===== src/rtl/stack_reverse_ctrl.sv =====
// rtl/stack_reverse_ctrl.sv - stream reversal stage driving a push/pop LIFO stack
module stack_reverse_ctrl #(
    parameter int DATA_W = 4,
    parameter int DEPTH  = 8,
    parameter int CNT_W  = 4
) (
    input  logic              clk,
    input  logic              reset,
    input  logic              in_valid,
    output logic              in_ready,
    input  logic [DATA_W-1:0] in_data,
    input  logic              in_last,
    output logic              out_valid,
    input  logic              out_ready,
    output logic [DATA_W-1:0] out_data,
    output logic              out_last,
    output logic              stk_enable,
    output logic              stk_push_pop,
    output logic [DATA_W-1:0] stk_data_in,
    input  logic              stk_full,
    input  logic              stk_empty,
    input  logic [DATA_W-1:0] stk_data_out,
    output logic              seg_done,
    output logic              err
);

    localparam logic [CNT_W-1:0] CNT_FULL = CNT_W'(DEPTH);
    localparam logic [CNT_W-1:0] CNT_ONE  = CNT_W'(1);

    typedef enum logic [0:0] {
        FILL  = 1'b0,
        DRAIN = 1'b1
    } state_t;

    state_t           state;
    state_t           state_next;
    logic [CNT_W-1:0] cnt;
    logic             last_seen;
    logic             ret_chk;   // first FILL cycle after a drain: stack must read empty
    logic             accept;
    logic             pop;
    logic             err_set;

    // State register
    always_ff @(posedge clk or negedge reset) begin
        if (!reset) begin
            state <= FILL;
        end else begin
            state <= state_next;
        end
    end

    // Next state, handshakes, stack strobes and protocol-check conditions
    always_comb begin
        state_next   = state;
        in_ready     = 1'b0;
        out_valid    = 1'b0;
        out_data     = '0;
        out_last     = 1'b0;
        accept       = 1'b0;
        pop          = 1'b0;
        seg_done     = 1'b0;
        stk_enable   = 1'b0;
        stk_push_pop = 1'b0;
        stk_data_in  = '0;
        err_set      = 1'b0;
        case (state)
            FILL: begin
                // gated by reset so every output reads 0 while reset is held
                in_ready = reset && (cnt != CNT_FULL);
                accept   = in_valid && in_ready;
                if (accept) begin
                    stk_enable   = 1'b1;
                    stk_push_pop = 1'b1;
                    stk_data_in  = in_data;
                    // close the segment on in_last or when this push fills the stack
                    if (in_last || (cnt == CNT_FULL - CNT_ONE)) begin
                        state_next = DRAIN;
                    end
                end
                err_set = (stk_full && (cnt < CNT_FULL)) || (ret_chk && !stk_empty);
            end
            DRAIN: begin
                out_valid = (cnt != '0);
                out_data  = stk_data_out;
                out_last  = last_seen && (cnt == CNT_ONE);
                pop       = out_valid && out_ready;
                if (pop) begin
                    stk_enable = 1'b1;
                    if (cnt == CNT_ONE) begin
                        seg_done   = 1'b1;
                        state_next = FILL;
                    end
                end
                err_set = stk_empty && (cnt != '0);
            end
            default: state_next = FILL;
        endcase
    end

    // Occupancy counter, frame-end tracking and sticky error flag
    always_ff @(posedge clk or negedge reset) begin
        if (!reset) begin
            cnt       <= '0;
            last_seen <= 1'b0;
            ret_chk   <= 1'b0;
            err       <= 1'b0;
        end else begin
            ret_chk <= seg_done;
            if (err_set) begin
                err <= 1'b1;
            end
            if (accept) begin
                cnt <= cnt + CNT_ONE;
                if (in_last) begin
                    last_seen <= 1'b1;
                end
            end else if (pop) begin
                cnt <= cnt - CNT_ONE;
                if (cnt == CNT_ONE) begin
                    last_seen <= 1'b0;
                end
            end
        end
    end

endmodule

===== config.mk =====
export PLATFORM = asap7
export DESIGN_NAME = stack_reverse_ctrl
export DESIGN_NICKNAME = d
export VERILOG_FILES = /design/src/rtl/stack_reverse_ctrl.sv
export SDC_FILE = /design/constraint.sdc
export NUM_CORES = 1
export LEC_CHECK = 0
export ABC_AREA = 0
export ABC_CLOCK_PERIOD_IN_PS = 267
export BUFFER_PORTS_ARGS = -buffer_cell BUFx2_ASAP7_75t_R
export CAP_MARGIN = 20
export CORE_UTILIZATION = 45
export CORNER = TC
export DETAILED_ROUTE_END_ITERATION = 8
export PLACE_DENSITY = 0.8
export SETUP_SLACK_MARGIN = 50.0
export SYNTH_ARGS = -nofsm -noshare
export SYNTH_HDL_FRONTEND = slang
export SYNTH_SLANG_ARGS = --single-unit

===== constraint.sdc =====
# times in ps, capacitances in fF
create_clock -name clk -period 267 [get_ports clk]
set_input_delay 26.7 -clock clk [delete_from_list [all_inputs] [get_ports clk]]
set_output_delay 26.7 -clock clk [all_outputs]
set_load 0.5 [all_outputs]

Word level (Yosys, flattened, before mapping) --
Index checks and enable logic that the tools add are counted.
Operators by class: add/sub/neg operators 2, order comparisons 1, equal/unequal tests 4, mux-type cells 27, bitwise gates (word level) 1, reduce and logical (&&, ||, !) cells 14
Operators by type and width (number):
- 2-to-1 mux 4 bit | 5
- 2-to-1 mux 1 bit | 19
- logical AND 1 bit | 7
- one-hot mux 1 bit (2 select lines) | 3
- adder 4 x 1 -> 4 bit (second input constant) | 1
- == test 4 x 1 -> 1 bit (second input constant) | 1
- == test 4 x 3 -> 1 bit (second input constant) | 1
- less-than comparator 4 bit (second input constant) | 1
- inequality test 4 bit (second input constant) | 1
- nonzero test 2 bit | 2
- nonzero test 4 bit | 1
- subtractor 4 x 1 -> 4 bit (second input constant) | 1
- AND reduction 3 bit | 1
- logical OR 1 bit | 2
- inequality test 2 bit (second input constant) | 1
- logical NOT 1 bit | 1
- inverter 1 bit | 1
Word-level totals: bits in registers 8, input bits 15, word-level logic and storage cells 54

Logic depth before layout (Yosys ltp) --
Gate-level depths: netlist of the first run.
depth after elaboration 6, gate-level depth with buffers 6, gate-level depth less buffers 4

Least setup slack after synthesis of the first run --
Ideal clock, no wire load.
path type register -> register, start register cnt[1], end register cnt[2], setup time 27.9 ps, data arrival time 201.6 ps, setup slack 37.6 ps, cell stages (with the launch flop) 6, path buffers 1, cells stage by stage DFFASRHQNx1 -> NAND3x1 -> OA21x2 -> BUFx6f -> AO32x1 -> XNOR2x1
Between the ends: longest elaborated chain between the ends 5
RTL lines:
- start: declaration | RTL line 37 | logic [CNT_W-1:0] cnt;
- start signal: assignment | RTL line 114 | cnt <= cnt + CNT_ONE;
- start signal: assignment | RTL line 119 | cnt <= cnt - CNT_ONE;
- parallel branches: the longest is 5 deep, another holds subtractor 4 x 1 -> 4 bit
Parallel ways; which one is timed is not known. The select of a mux whose other input is x is not followed. A chain may end at the register's enable or synchronous reset.

Final worst setup path of the first run --
start register cnt[0], end output port stk_data_in[1]
Between the ends: longest elaborated chain between the ends 5
RTL lines:
- inequality test 4 bit | RTL line 70 | in_ready = reset && (cnt != CNT_FULL);
- logical AND 1 bit | RTL line 70
- logical AND 1 bit | RTL line 71 | accept = in_valid && in_ready;
- 2-to-1 mux 4 bit | RTL line 72 | if (accept) begin
- 2-to-1 mux 4 bit | RTL line 67 | case (state)
- end: declaration | RTL line 19 | output logic [DATA_W-1:0] stk_data_in,
No other way between the ends.

==> out/summary.txt, run 1 <==
Crit path buffers/inverters = 1
post-synthesis sequential area ratio = 0.374
CP Launch Type = flop
RSZ-0062 raised after global routing = yes
crit-path cells = NAND3x1 > OA21x2 > AND2x2 > BUFx3
syn_area_per_cell = 0.135 um^2
CTS max path bufs = 2
drt wl/cell = 1.40 um
DR vias/cell = 5.27
fin crit share = 0.931
busiest layer in global routing = M2
Reg clk slew, reported paths = 16 ps
die height = 6.24 um
via count = 754
Synth Warn # = 1
CTS Buf Count = 3
Total GRT Usage = 0.0654
Setup-failing EPs final = 0
transition time of the tightest slew-check pin = 60.1 ps
CTS tree = done
Main synth FF type = DFFASRHQNx1
Die W = 6.24 um
drt total wl = 200 um
wire length of the first global-routing pass = 302 um
Core ar. = 17.1 um^2
starting density of the core = 0.475
antenna viol nets, final = 0
nets@finish = 130
count leader, synth = AND2x2
grt total ovfl = 0
Clock Latency Late Sink = 38 ps
Largest delay share family, worst path = flip-flops
Rows = 15
Final Hold Fails = 0
P_leak = 11.2 nW
Syn Inst Count = 60
Mapped Area = 8.11 um^2
Post-synth top cells = AND2x2 (13), DFFASRHQNx1 (8), AND3x1 (6), INVx1 (6), AO21x1 (4)
min Tclk post-route = 248 ps
multi-input logic area = 4.43 um^2
IO Port Bufs = 29
MaxCap Viol Count = 0
largest cells by area after synthesis = DFFASRHQNx1 (37%), AND2x2 (14%), AND3x1 (6.5%)
Root Driver = BUFx2
# IOs = 30
Largest stage delay, worst path = 81 ps
top cell type's share of synthesized area = 0.374
Slew Viols, Final = 0
Worst Skew = 2.19 ps
M3 GRT Util = 0.124
post-DP HPWL = 144 um
power per standard cell area = 20000 mW/mm^2
router iterations before antenna repair = 2
critical path's slowest cell = DFFASRHQNx1
critical path type = reg2out
share of cells above drive strength 1 = 0.619
crit path DAT = 222 ps
slew margin rel. = 0.812
full die area = 39.0 um^2
peak supply drop = 4.96 mV
final hold slack = 0.244 ps
Storage cell area = 3.03 um^2
drt initial violations = 1
# DRC = 0
WP depth = 4
Post-synth ARST share = 1.00
pre-CTS setup slack = 32.0 ps
GR M4 Demand/Resource = 0.0429
fill cell count = 105
run status = finished, final reports clean
element type at the critical path end = output pin
unique cell type count in the Yosys netlist = 22
# diodes = 0
Yosys top cell by area = DFFASRHQNx1
final setup TNS = 0 ps
CTS sink cnt = 8
largest net degree at the start of global routing = 11
vias in the first global route = 692
CTS HTree Levels = 1
f_max = 4020 MHz
Critical Path RT = 240 ps
Seq cells post-synth = 8
M2 Usage GRT = 0.128
Synth-to-Final Area Change = 61.0%
R2R depth = 6
Routability Congestion = 0.480
largest fanout on the critical path = 8
final critical-path setup slack = 18.5 ps
Min-Delay Path Class = in2async
[metrics by stage]
stage           util  power [mW]  area [um^2]  instances
6_report       0.765       0.261         13.0        143
5_1_grt        0.765       0.271         13.0        143
4_1_cts        0.727       0.242         12.4        136
3_5_place_dp   0.644       0.190         11.0        123
3_3_place_gp   0.644       0.188         11.0        123
2_1_floorplan      -       0.169         8.41         67
[final timing paths]
check	endpoint	slack, ps	startpoint
worst max-delay path	stk_data_in[1]	19	cnt[0]
worst min-delay path	cnt[0]	0.2	reset
worst max register to register	cnt[3]	25	cnt[0]
worst min register to register	last_seen	56	last_seen
max in group asynchronous	cnt[3]	252	reset
min in group clk	last_seen	11	in_last
[cell usage in the layout (no fill, tap or decap), types with 2 or more instances in the layout]
cell and count:
XNOR2x1 2, AND2x2 13, OAI21x1 2, BUFx3 24, AND3x1 6, TIEHIx1 8
BUFx2 25, AO21x1 4, INVx1 4, INVx2 2, NOR2x1 2, AO32x1 2
DFFASRHQNx1 8
[flip-flops by register name, summed over array words and instances, names as in the netlist]
name       count
state          1
last_seen      1
cnt            4
ret_chk        1
err            1
[final cells by class]
| type | instances | share of cell area |
|---|---|---|
| Sequential cell | 8 | 0.232 |
| Multi-Input combinational cell | 41 | 0.340 |
| Tap cell | 30 | 0.0670 |
| Inverter | 6 | 0.0223 |
| Timing Repair Buffer | 47 | 0.295 |
| Clock buffer | 3 | 0.0168 |
| Tie cell | 8 | 0.0268 |
[per-layer routing]
metal | wire length (um) | vias to the layer above
M5 | 9 | 0
M7 | 0 | -
M2 | 63 | 370
M3 | 89 | 77
M1 | - | 295
M4 | 37 | 12
M6 | 0 | 0
[what timing repair did]
item | CTS | global route
hold buffers | 1 | 0
pin swaps | 7 | 4
endpoints found under the setup margin | 19 | 16
gates resized for setup | 10 | 2
setup buffers | 9 | 7
hold endpoints to repair | 8 | 0
[logic make-up after synthesis]
family          after synthesis  synth area share
compound gates               14             0.191
xor+xnor                      3            0.0629
buf+inv                      10            0.0953
flops                         8             0.374
other cells                   1           0.00540
simple gates                 24             0.272
[power by group]
| part | total [mW] | internal, mW | switching (mW) | leakage, nW |
|---|---|---|---|---|
| combinational | 0.164 | 0.100 | 0.0644 | 9.52 |
| clock | 0.0237 | 0.0115 | 0.0122 | 0.205 |
| sequential | 0.0733 | 0.0547 | 0.0186 | 1.43 |
(Power assumes the default switching activity.)
==> inputs of run 2 (changes only) <==
--- a/config.mk
+++ b/config.mk
@@ -9,10 +9,11 @@
 export ABC_CLOCK_PERIOD_IN_PS = 267
 export BUFFER_PORTS_ARGS = -buffer_cell BUFx2_ASAP7_75t_R
 export CAP_MARGIN = 20
-export CORE_UTILIZATION = 45
+export CORE_UTILIZATION = 48
 export CORNER = TC
+export CTS_BUF_LIST = BUFx2_ASAP7_75t_R
 export DETAILED_ROUTE_END_ITERATION = 8
-export PLACE_DENSITY = 0.8
+export PLACE_DENSITY = 0.85
 export SETUP_SLACK_MARGIN = 50.0
 export SYNTH_ARGS = -nofsm -noshare
 export SYNTH_HDL_FRONTEND = slang
==> run 2 against run 1 <==
Compared with the run above: final area shrank 0.11%; clock power grew 2%; routed wire length grew 10%.
==> out/summary.txt, run 2 (synthesized netlist as in run 1, its figures left out) <==
CTS HTree Levels = 1
hold_sp = in_last
MaxCap Viol Count = 0
Core ar. = 15.3 um^2
M4 WL = 30 um
largest fanout on the critical path = 6
Largest stage delay, worst path = 80 ps
CTS Buf Count = 3
Net Sw Frac = 0.381
Clock power frac = 0.094
combinational share of power = 0.608
full die area = 37.3 um^2
drt wl/cell = 1.56 um
slew margin rel. = 0.728
crit path DAT = 228 ps
nets@finish = 130
drt total wl = 220 um
Rows = 14
Largest register FFs = 4
run status = finished, final reports clean
DR vias/cell = 5.53
Final Hold Fails = 0
drt initial violations = 17
Total GRT Usage = 0.0757
antenna viol nets, final = 0
wire length of the first global-routing pass = 334 um
Min-Delay Path Class = in2reg
most frequent cells in the layout = BUFx2 (26), BUFx3 (21), AND2x2 (13)
starting density of the core = 0.529
Placed Instances = 121
via count = 780
final hold slack = 13.3 ps
r2r setup slk = 34 ps
Largest Register = cnt
DRT M2 WL = 70 um
Net Sw Power = 0.0987 mW
final setup TNS = 0 ps
Clock Latency Late Sink = 39 ps
top sig layer = M5
CTS max path bufs = 2
crit-path cells = AND3x1 > NAND2x1 > AO21x2 > BUFx3
fin crit share = 0.952
Slew Viols, Final = 0
min Tclk post-route = 254 ps
Finished Layout Cells = 141
power per standard cell area = 19900 mW/mm^2
post-DP HPWL = 139 um
CTS tree = done
P_leak = 11.2 nW
transition time of the tightest slew-check pin = 87.0 ps
# IOs = 30
die height = 6.11 um
hold depth = 3
vias in the first global route = 751
# diodes = 0
wire length on M3 = 106 um
CP Launch Type = flop
Routability Congestion = 0.518
router iterations before antenna repair = 2
Hold Path End = last_seen
share of cells above drive strength 1 = 0.619
largest net degree at the start of global routing = 11
critical path type = reg2out
Synth-to-Final Area Change = 60.8%
element type at the critical path end = output pin
P_int = 0.160 mW
peak supply drop = 6.84 mV
RSZ-0062 raised after global routing = yes
Setup-failing EPs final = 0
commonest non-fill, non-tap cell in the layout = BUFx2
Root Driver = BUFx2
Worst Skew = 2.75 ps
Reg clk slew, reported paths = 17 ps
# DRC = 0
IO Port Bufs = 29
critical path's slowest cell = DFFASRHQNx1
Worst R2R End = cnt[1]
grt total ovfl = 0
sequential power share = 0.299
f_max = 3930 MHz
r2r startpoint = cnt[1]
R2R depth = 5
CTS sink cnt = 8
Die W = 6.11 um
Critical Path RT = 240 ps
## run 2: changes by cell type in the layout (fill, tap and decap cells not counted)
cell and change:
BUFx4f +1, BUFx3 -3, INVx2 -1, OA21x2 +1, INVx3 +1, BUFx2 +1
## run 2: metrics by stage
step                utilization  setup WS (ps)  total power [mW]  area, um^2
floorplan                     -           37.9             0.169        8.41
global placement          0.713           35.8             0.188        10.9
detailed placement        0.713           33.8             0.189        10.9
CTS                       0.818           17.9             0.244        12.5
global route              0.851           6.21             0.267        13.0
finish                    0.851           12.8             0.259        13.0
## run 2: timing repair
action                                 CTS  global route
pin swaps                                5             7
setup buffers                           10             2
gates cloned                             1             0
hold buffers                             1             3
setup endpoints to repair               19            16
gates resized for setup                 12             4
endpoints found under the hold margin    8             2
## run 2: how the worst max path moves through the flow
stage            from    endpoint  slack [ps]  depth (start not counted)
2_1_floorplan  cnt[1]      cnt[2]          38                          5
3_3_place_gp   cnt[1]      cnt[2]          36                          4
3_5_place_dp   cnt[1]      cnt[2]          34                          4
4_1_cts        cnt[0]    out_last          18                          5
5_1_grt        cnt[1]  stk_enable           6                          4
6_report       cnt[1]  stk_enable          13                          4
## run 2: layout make-up
type,instances,area [um^2]
inverter,6,0.306
timing repair buffer,46,3.78
sequential,8,3.03
multi-input combinational,42,4.53
tap,28,0.816
clock buffer,3,0.219
fill,71,2.27
tie,8,0.350
## run 2: routing by layer
| layer | up-vias | GRT usage |
|---|---|---|
| M7 | - | 0 |
| M6 | 0 | 0 |
| M5 | 0 | 0.0449 |
| M4 | 16 | 0.0307 |
| M3 | 77 | 0.151 |
| M2 | 388 | 0.145 |
| M1 | 299 | - |
## run 2: critical path, delay by kind of cell, from the launching register on
kind                   cells  cell delay, ps
DFF                        1              80
and+or+nand+nor            2              58
AOI/OAI and AO/OA          1              32
buffers and inverters      1              18
## run 2: power by group through the flow
stage               logic, mW  clock network, mW  registers (mW)
global route            0.163             0.0258          0.0781
detailed placement      0.111                  0          0.0785
global placement        0.111                  0          0.0778
floorplan              0.0989                  0          0.0705
CTS                     0.145             0.0236          0.0760
finish                  0.157             0.0242          0.0773
